<file path="config.mk">
export PLATFORM = asap7
export DESIGN_NAME = cdc_skew_monitor
export DESIGN_NICKNAME = d
export VERILOG_FILES = /design/src/rtl/cdc_skew_monitor.sv
export SDC_FILE = /design/constraint.sdc
export NUM_CORES = 1
export LEC_CHECK = 0
export BUFFER_PORTS_ARGS = -buffer_cell BUFx2_ASAP7_75t_R
export CORE_MARGIN = 1
export CORE_UTILIZATION = 62
export CORNER = WC
export DETAILED_ROUTE_END_ITERATION = 7
export GPL_ROUTABILITY_DRIVEN = 0
export MAX_ROUTING_LAYER = M5
export PLACE_DENSITY = 0.88
export SKIP_CTS_REPAIR_TIMING = 1
export SLEW_MARGIN = 10
export SYNTH_ARGS = -nofsm -noshare
export SYNTH_HDL_FRONTEND = slang
export SYNTH_SLANG_ARGS = --single-unit
</file>
<file path="constraint.sdc">
# times in ps, capacitances in fF
create_clock -name clk1 -period 660 [get_ports clk1]
set_clock_uncertainty 10 [all_clocks]
set_input_delay 132 -clock clk1 [delete_from_list [all_inputs] [get_ports clk1]]
set_output_delay 132 -clock clk1 [all_outputs]
set_load 0.5 [all_outputs]
</file>
<file path="src/rtl/cdc_skew_monitor.sv">
// Pairs toggles on a clk1-domain signal with toggles on a resynchronised clk2 signal,
// measures their skew in clk1 cycles and flags pairs that are too far apart.
module cdc_skew_monitor #(
    parameter int SYNC_STAGES = 2,
    parameter int MAX_SKEW    = 2,
    parameter int TIMEOUT     = 16,
    parameter int VCNT_W      = 8,
    localparam int SKW_W      = $clog2(TIMEOUT + 1)
) (
    input  logic              clk1,
    input  logic              reset_n,
    input  logic              a_in,
    input  logic              b_async,
    input  logic              clear_cnt,
    output logic              meas_valid,
    output logic [SKW_W-1:0]  skew_out,
    output logic              b_led,
    output logic              viol,
    output logic              timeout,
    output logic              orphan,
    output logic [VCNT_W-1:0] viol_cnt
);

    localparam logic [1:0] IDLE   = 2'd0;
    localparam logic [1:0] WAIT_B = 2'd1;
    localparam logic [1:0] WAIT_A = 2'd2;

    function automatic logic [VCNT_W-1:0] sat_inc(input logic [VCNT_W-1:0] v);
        return (&v) ? v : v + 1'b1;
    endfunction

    function automatic logic skew_over(input logic [SKW_W-1:0] s);
        return int'(s) > MAX_SKEW;
    endfunction

    logic [SYNC_STAGES-1:0] b_sync_p0;
    logic [SYNC_STAGES-1:0] a_pipe_p0;
    logic                   a_s_p1;
    logic                   b_s_p1;
    logic                   a_s;
    logic                   b_s;
    logic                   edge_a;
    logic                   edge_b;

    logic [1:0]             state;
    logic [1:0]             state_nxt;
    logic [SKW_W-1:0]       cnt;
    logic [SKW_W-1:0]       cnt_nxt;
    logic                   open_edge;
    logic                   close_edge;
    logic                   rep;
    logic [SKW_W-1:0]       rep_skew;
    logic                   rep_bled;
    logic                   rep_orph;
    logic                   rep_to;
    logic                   rep_viol;

    // Stage p0: b is synchronised, a is delayed by the same depth so edges line up
    always_ff @(posedge clk1 or negedge reset_n) begin
        if (!reset_n) begin
            b_sync_p0 <= '0;
            a_pipe_p0 <= '0;
        end else begin
            b_sync_p0 <= {b_sync_p0[SYNC_STAGES-2:0], b_async};
            a_pipe_p0 <= {a_pipe_p0[SYNC_STAGES-2:0], a_in};
        end
    end

    assign a_s = a_pipe_p0[SYNC_STAGES-1];
    assign b_s = b_sync_p0[SYNC_STAGES-1];

    // Stage p1: previous levels for any-edge detection
    always_ff @(posedge clk1 or negedge reset_n) begin
        if (!reset_n) begin
            a_s_p1 <= 1'b0;
            b_s_p1 <= 1'b0;
        end else begin
            a_s_p1 <= a_s;
            b_s_p1 <= b_s;
        end
    end

    assign edge_a = a_s ^ a_s_p1;
    assign edge_b = b_s ^ b_s_p1;

    // In WAIT_B the opening side is a and the closing side is b; WAIT_A mirrors it.
    assign open_edge  = (state == WAIT_A) ? edge_b : edge_a;
    assign close_edge = (state == WAIT_A) ? edge_a : edge_b;

    always_comb begin
        state_nxt = state;
        cnt_nxt   = cnt;
        rep       = 1'b0;
        rep_skew  = '0;
        rep_bled  = 1'b0;
        rep_orph  = 1'b0;
        rep_to    = 1'b0;
        case (state)
            IDLE: begin
                if (edge_a && edge_b) begin
                    rep = 1'b1;
                end else if (edge_a) begin
                    state_nxt = WAIT_B;
                    cnt_nxt   = '0;
                end else if (edge_b) begin
                    state_nxt = WAIT_A;
                    cnt_nxt   = '0;
                end
            end
            WAIT_B, WAIT_A: begin
                rep_bled = (state == WAIT_A);
                if (close_edge) begin
                    rep      = 1'b1;
                    rep_skew = cnt + 1'b1;
                    cnt_nxt  = '0;
                    if (!open_edge) begin
                        state_nxt = IDLE;
                    end
                end else if (open_edge) begin
                    rep      = 1'b1;
                    rep_skew = cnt + 1'b1;
                    rep_orph = 1'b1;
                    cnt_nxt  = '0;
                end else if (cnt == SKW_W'(TIMEOUT - 1)) begin
                    rep       = 1'b1;
                    rep_skew  = SKW_W'(TIMEOUT);
                    rep_to    = 1'b1;
                    state_nxt = IDLE;
                end else begin
                    cnt_nxt = cnt + 1'b1;
                end
            end
            default: begin
                state_nxt = IDLE;
                cnt_nxt   = '0;
            end
        endcase
    end

    assign rep_viol = rep & (rep_orph | rep_to | skew_over(rep_skew));

    always_ff @(posedge clk1 or negedge reset_n) begin
        if (!reset_n) begin
            state <= IDLE;
            cnt   <= '0;
        end else begin
            state <= state_nxt;
            cnt   <= cnt_nxt;
        end
    end

    // Stage p2: registered report and violation counter
    always_ff @(posedge clk1 or negedge reset_n) begin
        if (!reset_n) begin
            meas_valid <= 1'b0;
            viol       <= 1'b0;
            timeout    <= 1'b0;
            orphan     <= 1'b0;
            skew_out   <= '0;
            b_led      <= 1'b0;
            viol_cnt   <= '0;
        end else begin
            meas_valid <= rep;
            viol       <= rep_viol;
            timeout    <= rep_to;
            orphan     <= rep_orph;
            if (rep) begin
                skew_out <= rep_skew;
                b_led    <= rep_bled;
            end
            if (clear_cnt) begin
                viol_cnt <= '0;
            end else if (viol) begin
                viol_cnt <= sat_inc(viol_cnt);
            end
        end
    end

endmodule

</file>
==> results.md, run 1 <==
* Die height at 8.40 µm
* Synth Area per Inst at 0.146 µm²
* Post-layout util at 74.9%
* Synth Instances at 174
* Cell taking the most area after synthesis: DFFASRHQNx1
* Synth async-reset ratio at 100%
* CP Cell Sequence: OR4x1, OA211x2, OR3x2, INVx2, OA21x2
* Setup TNS at 0 ps
* # H-tree levels at 2
* CP max stage cell: DFFASRHQNx1
* CTS tree: done
* Sw frac at 35.2%
* Seq/Total Area, Yosys at 46.3%
* CP required at 698 ps
* Max-slew headroom at 37.8%
* Synth Register Bits at 31
* Max frequency at 2100 MHz
* Seq pwr share at 36.8%
* Post-route ant nets at 0
* Die Area at 70.5 µm²
* Pwr Density at 4190 nW/µm²
* Vias/cell at 6.23
* Outcome: finished, final reports clean
* Row cnt at 23
* Clk Latency, worst-skew pair at 76 ps
* Clk sinks at 31
* CTS max path bufs at 2
* First-pass GRT wire length at 702 µm
* # nets final at 227
* Clock slew at reported path FFs at 44 ps
* Initial DRC count at 52
* Period utilization at 72.3%
* Ranking of synthesized cells by area: DFFASRHQNx1 46%, INVx1 4.8%, OA21x2 4.8%
* Post-synth top flop: DFFASRHQNx1
* Warnings, synthesis at 1
* Post-synthesis cell type count at 31
* Final Setup Violations at 0
* Final WL at 424 µm
* Peak VDD IR at 0.00203 V
* Initial core utilization at 64.1%
* Share of cells above drive strength 1 at 30.0%
* Worst Path Buf+Inv at 1
* Hold Slack at 42.3 ps
* GRT Util Overall at 10.6%
* Internal Power at 0.0000802 W
* P_sw at 0.0000436 W
* Synth-to-Final Area Change at 16.7%
* Crit. End Element: flip-flop
* Synth cell count leaders: 31 x DFFASRHQNx1, 28 x INVx1, 12 x OA21x2, 11 x OR3x1, 10 x AND3x1
* CTS Buf Count at 5
* Worst path arrival time at 515 ps
* Crit path launch type: flip-flop
* Avg WL per Cell at 1.58 µm
* Clock power share at 28.4%
* MaxCap Viol Count at 0
* Crit-path leading delay family: simple AND/OR/NAND/NOR gates
* Final Max Tran Viols at 0
* Via count at 1677
* Max incr delay on CP at 149 ps
* HPWL after DPL at 332 µm
* Vias in the first global route at 1579
* RSZ-0062 raised after global routing: false
* Gr ovfl total at 0
* Num ports at 23
* Hold Crit Class: in -> reg
* Top cell type's share of synthesized area at 46.3%
* CP Max Fanout at 10
* Leak Pwr at 292 nW
* Largest net degree at the start of global routing at 32
* Min cycle time layout at 477 ps
* Drt pass-1 iters at 3
* Drc violations at 0
* IO Port Bufs at 22
* Worst Tran Pin Value at 199 ps
* Core area at 39.6 µm²
* N_diodes at 0
* Final Hold Vio Count at 0
* CTS root buf: BUFx2
* Die X at 8.40 µm
* Post-Syn Area at 25.4 µm²
* Combinational share of power at 34.8%
* Kind of critical path: reg -> reg
* Top-count cell post-synth: DFFASRHQNx1
* R2R setup slack at 183 ps
## sequential cells by signal, indices dropped and copies added (netlist names)
name and cells:
a_pipe_p0 2, a_s_p1 1, b_led 1, b_s_p1 1, b_sync_p0 2, cnt 5, meas_valid 1, orphan 1
skew_out 5, state 2, timeout 1, viol 1, viol_cnt 8
## placed cells by master, fill, tap and decap left out, drive strengths merged, types with 3 or more instances in the layout
cell type / instances
AOI21: 3
OR4: 5
NAND2: 5
XOR2: 4
NOR2: 7
BUF: 31
AO21: 6
AND2: 5
TIEHI: 31
OA21: 12
INV: 29
AND3: 10
XNOR2: 4
OA211: 3
DFFASRHQN: 31
OAI21: 6
OA31: 3
OR3: 12
OR5: 3
NOR3: 4
## cell type report
| class | count | area, µm² |
|---|---|---|
| sequential | 31 | 11.8 |
| clock buffer | 8 | 0.977 |
| timing repair buffer | 23 | 1.68 |
| tap | 46 | 1.34 |
| multi-input combinational | 101 | 11.2 |
| tie | 31 | 1.36 |
| fill | 196 | 9.94 |
| inverter | 29 | 1.28 |
## metrics by stage
stage / setup WS [ps] / instance area [µm²] / std cells / total power (W)
after CTS: 184 / 29.6 / 269 / 0.000124
final: 183 / 29.6 / 269 / 0.000124
after global routing: 172 / 29.6 / 269 / 0.000128
after global placement: 197 / 28.6 / 261 / 0.0000883
after floorplan: 227 / 26.7 / 204 / 0.0000840
after detailed placement: 193 / 28.6 / 261 / 0.0000895
## routing by layer
metal | track usage, % | wire (µm) | up-vias
M4 | 2.88 | 43 | 21
M7 | - | 0 | -
M3 | 17.6 | 228 | 102
M1 | - | - | 644
M6 | - | 0 | 0
M2 | 15.9 | 135 | 910
M5 | 3.09 | 15 | 0
## cell families after synthesis
family,Yosys count,share of synthesized area [%]
DFF,31,46.3
other,1,0.172
and+or+nand+nor,55,21.1
buffers and inverters,41,9.25
AOI/OAI and AO/OA,38,18.1
xor gates and xnor gates,8,5.05
## power by group through the flow
stage	logic (W)	registers, W	clock network (W)
after floorplan	0.0000418	0.0000422	0
after global placement	0.0000420	0.0000463	0
after detailed placement	0.0000428	0.0000466	0
after CTS	0.0000430	0.0000456	0.0000357
after global routing	0.0000451	0.0000460	0.0000368
final	0.0000432	0.0000456	0.0000353
## path summary, 6_finish.rpt
check | start | end | cells past startpoint
setup / recovery | cnt[1] | b_led | 5
hold / removal | a_in | a_pipe_p0[0] | 1
setup reg to reg | cnt[1] | b_led | 5
hold reg to reg | b_sync_p0[0] | b_sync_p0[1] | 1
max in group asynchronous | reset_n | cnt[4] | 1
min in group asynchronous | reset_n | viol_cnt[0] | 1
No activity file was read; power rests on OpenSTA's default activity.
==> run 2, diff against run 1 <==
CORE_UTILIZATION = 52   (was 62)
PLACE_DENSITY = 0.8   (was 0.88)
clock period = 410 ps   (was 660 ps; I/O delays follow)
==> run 2 against run 1 <==
Compared with the run above: global-route usage shrank 1.8 points; clock-buffer cell count shrank 1; wire length shrank 4.2%; largest power group is now combinational logic; via count grew 2.8%; highest routed layer unchanged.
==> results.md, run 2 (same netlist as run 1, synthesis figures left out) <==
* FF-to-FF path depth at 5
* Worst R2R Start: b_sync_p0[1]
* Hold Startpoint: clear_cnt
* GRT Util Overall at 8.77%
* Clk sinks at 31
* Worst Tran Pin Value at 206 ps
* Vias/cell at 5.99
* Avg WL per Cell at 1.41 µm
* Design area at 30.7 µm²
* M2 WL at 149 µm
* Clock slew at reported path FFs at 46 ps
* CTS tree: done
* Gr ovfl total at 0
* Combinational share of power at 39.0%
* Placed inst area at 29.5 µm²
* Peak VDD IR at 0.00159 V
* First-pass GRT wire length at 678 µm
* Biggest regs: viol_cnt x8, cnt x5, skew_out x5
* IO Port Bufs at 22
* Internal Power at 0.000124 W
* Reg-to-reg endpoint: b_led
* Drt pass-1 iters at 2
* Commonest non-fill, non-tap cells in the layout: 41 x BUFx2, 31 x DFFASRHQNx1, 31 x TIEHIx1
* Max-slew headroom at 35.5%
* CP required at 449 ps
* Die Area at 80.7 µm²
* Seq pwr share at 36.3%
* Leak Pwr at 310 nW
* M3 wire length at 205 µm
* Routing usage on M3 at 13.7%
* MaxCap Viol Count at 0
* Synth-to-Final Area Change at 21.0%
* Post-route ant nets at 0
* Post-place setup slack at 4.02 ps
* Global Route M4 Usage at 2.31%
* Via count at 1724
* # H-tree levels at 2
* Post-layout util at 65.8%
* CTS root buf: BUFx2
* Pwr Density at 6370 nW/µm²
* Final Max Tran Viols at 0
* Hold Crit Class: in -> reg
* CTS max path bufs at 2
* Kind of critical path: reg -> reg
* Die height at 8.99 µm
* Outcome: finished, final reports clean
* Sw frac at 36.3%
* Core area at 46.7 µm²
* CP Max Fanout at 6
* Hold Path Depth at 2
* Final WS setup at 9.29 ps
* Initial core utilization at 54.4%
* Row cnt at 25
* Drc violations at 0
* Largest register FFs at 8
* HPWL after DPL at 311 µm
* Final Setup Violations at 0
* GR Util M2 at 14.4%
* Crit. End Element: flip-flop
* Final WL at 406 µm
* R2R setup slack at 9 ps
* M4 routed WL at 38 µm
* N_diodes at 0
* Hold Slack at 10.2 ps
* Num ports at 23
* Clk Latency, worst-skew pair at 75 ps
* Die X at 8.99 µm
* Worst path arrival time at 439 ps
* Period utilization at 97.7%
* Final Hold Vio Count at 0
* Setup TNS at 0 ps
* Hold Path Sink: viol_cnt[7]
* Max frequency at 2500 MHz
* Vias in the first global route at 1605
* Commonest non-fill, non-tap cell in the layout: BUFx2
* Reg with most FFs: viol_cnt
* CTS Buf Count at 5
* Clock power share at 24.7%
* Crit path launch type: flip-flop
* P_sw at 0.0000709 W
* Share of cells above drive strength 1 at 34.9%
* Initial DRC count at 43
* Min cycle time layout at 401 ps
* Largest net degree at the start of global routing at 32
* Busiest grt layer: M2
* # nets final at 242
* Filler Cells Inserted at 256
[run 2: cell types whose count changed in the layout (fill, tap and decap cells not counted), sizes merged]
cell  previous run  this run
BUF             31        45
INV             29        30
[run 2: per-stage QoR]
stage / cells / total power, W
floorplan: 204 / 0.000135
global placement: 275 / 0.000148
detailed placement: 275 / 0.000149
CTS: 283 / 0.000196
global route: 288 / 0.000203
finish: 288 / 0.000196
[run 2: layout make-up]
type	instances	area, µm²	share of cell area, %
Sequential cell	31	11.8	38.3
Multi-Input combinational cell	101	11.3	36.6
Timing Repair Buffer	38	2.80	9.11
Tap cell	50	1.46	4.75
Tie cell	31	1.36	4.41
Inverter	29	1.28	4.18
Clock buffer	7	0.744	2.42
Clock inverter	1	0.0729	0.237
[run 2: worst max-delay path by stage]
stage | startpoint | end | cells after the start
floorplan | cnt[1] | skew_out[0] | 7
global placement | cnt[1] | b_led | 5
detailed placement | cnt[1] | b_led | 5
CTS | cnt[1] | b_led | 5
global route | cnt[2] | cnt[1] | 5
finish | b_sync_p0[1] | b_led | 5
[run 2: critical path, stage by stage (launching register included)]
cell and delay [ps]:
DFFASRHQNx1 108, XNOR2x2 75, OA211x2 65, OR3x2 68, INVx2 18, OA21x2 31
[run 2: routing by layer]
metal	vias up	share of wire [%]
M1	674	-
M2	943	37
M3	85	50
M4	22	9.4
M5	0	3.0
M6	0	0
M7	-	0
[run 2: power by group through the flow]
stage | sequential (W) | combinational, W | clock, W
6_report | 0.0000710 | 0.0000763 | 0.0000484
3_3_place_gp | 0.0000725 | 0.0000753 | 0
3_5_place_dp | 0.0000727 | 0.0000759 | 0
2_1_floorplan | 0.0000678 | 0.0000672 | 0
5_1_grt | 0.0000715 | 0.0000804 | 0.0000512
4_1_cts | 0.0000711 | 0.0000761 | 0.0000490
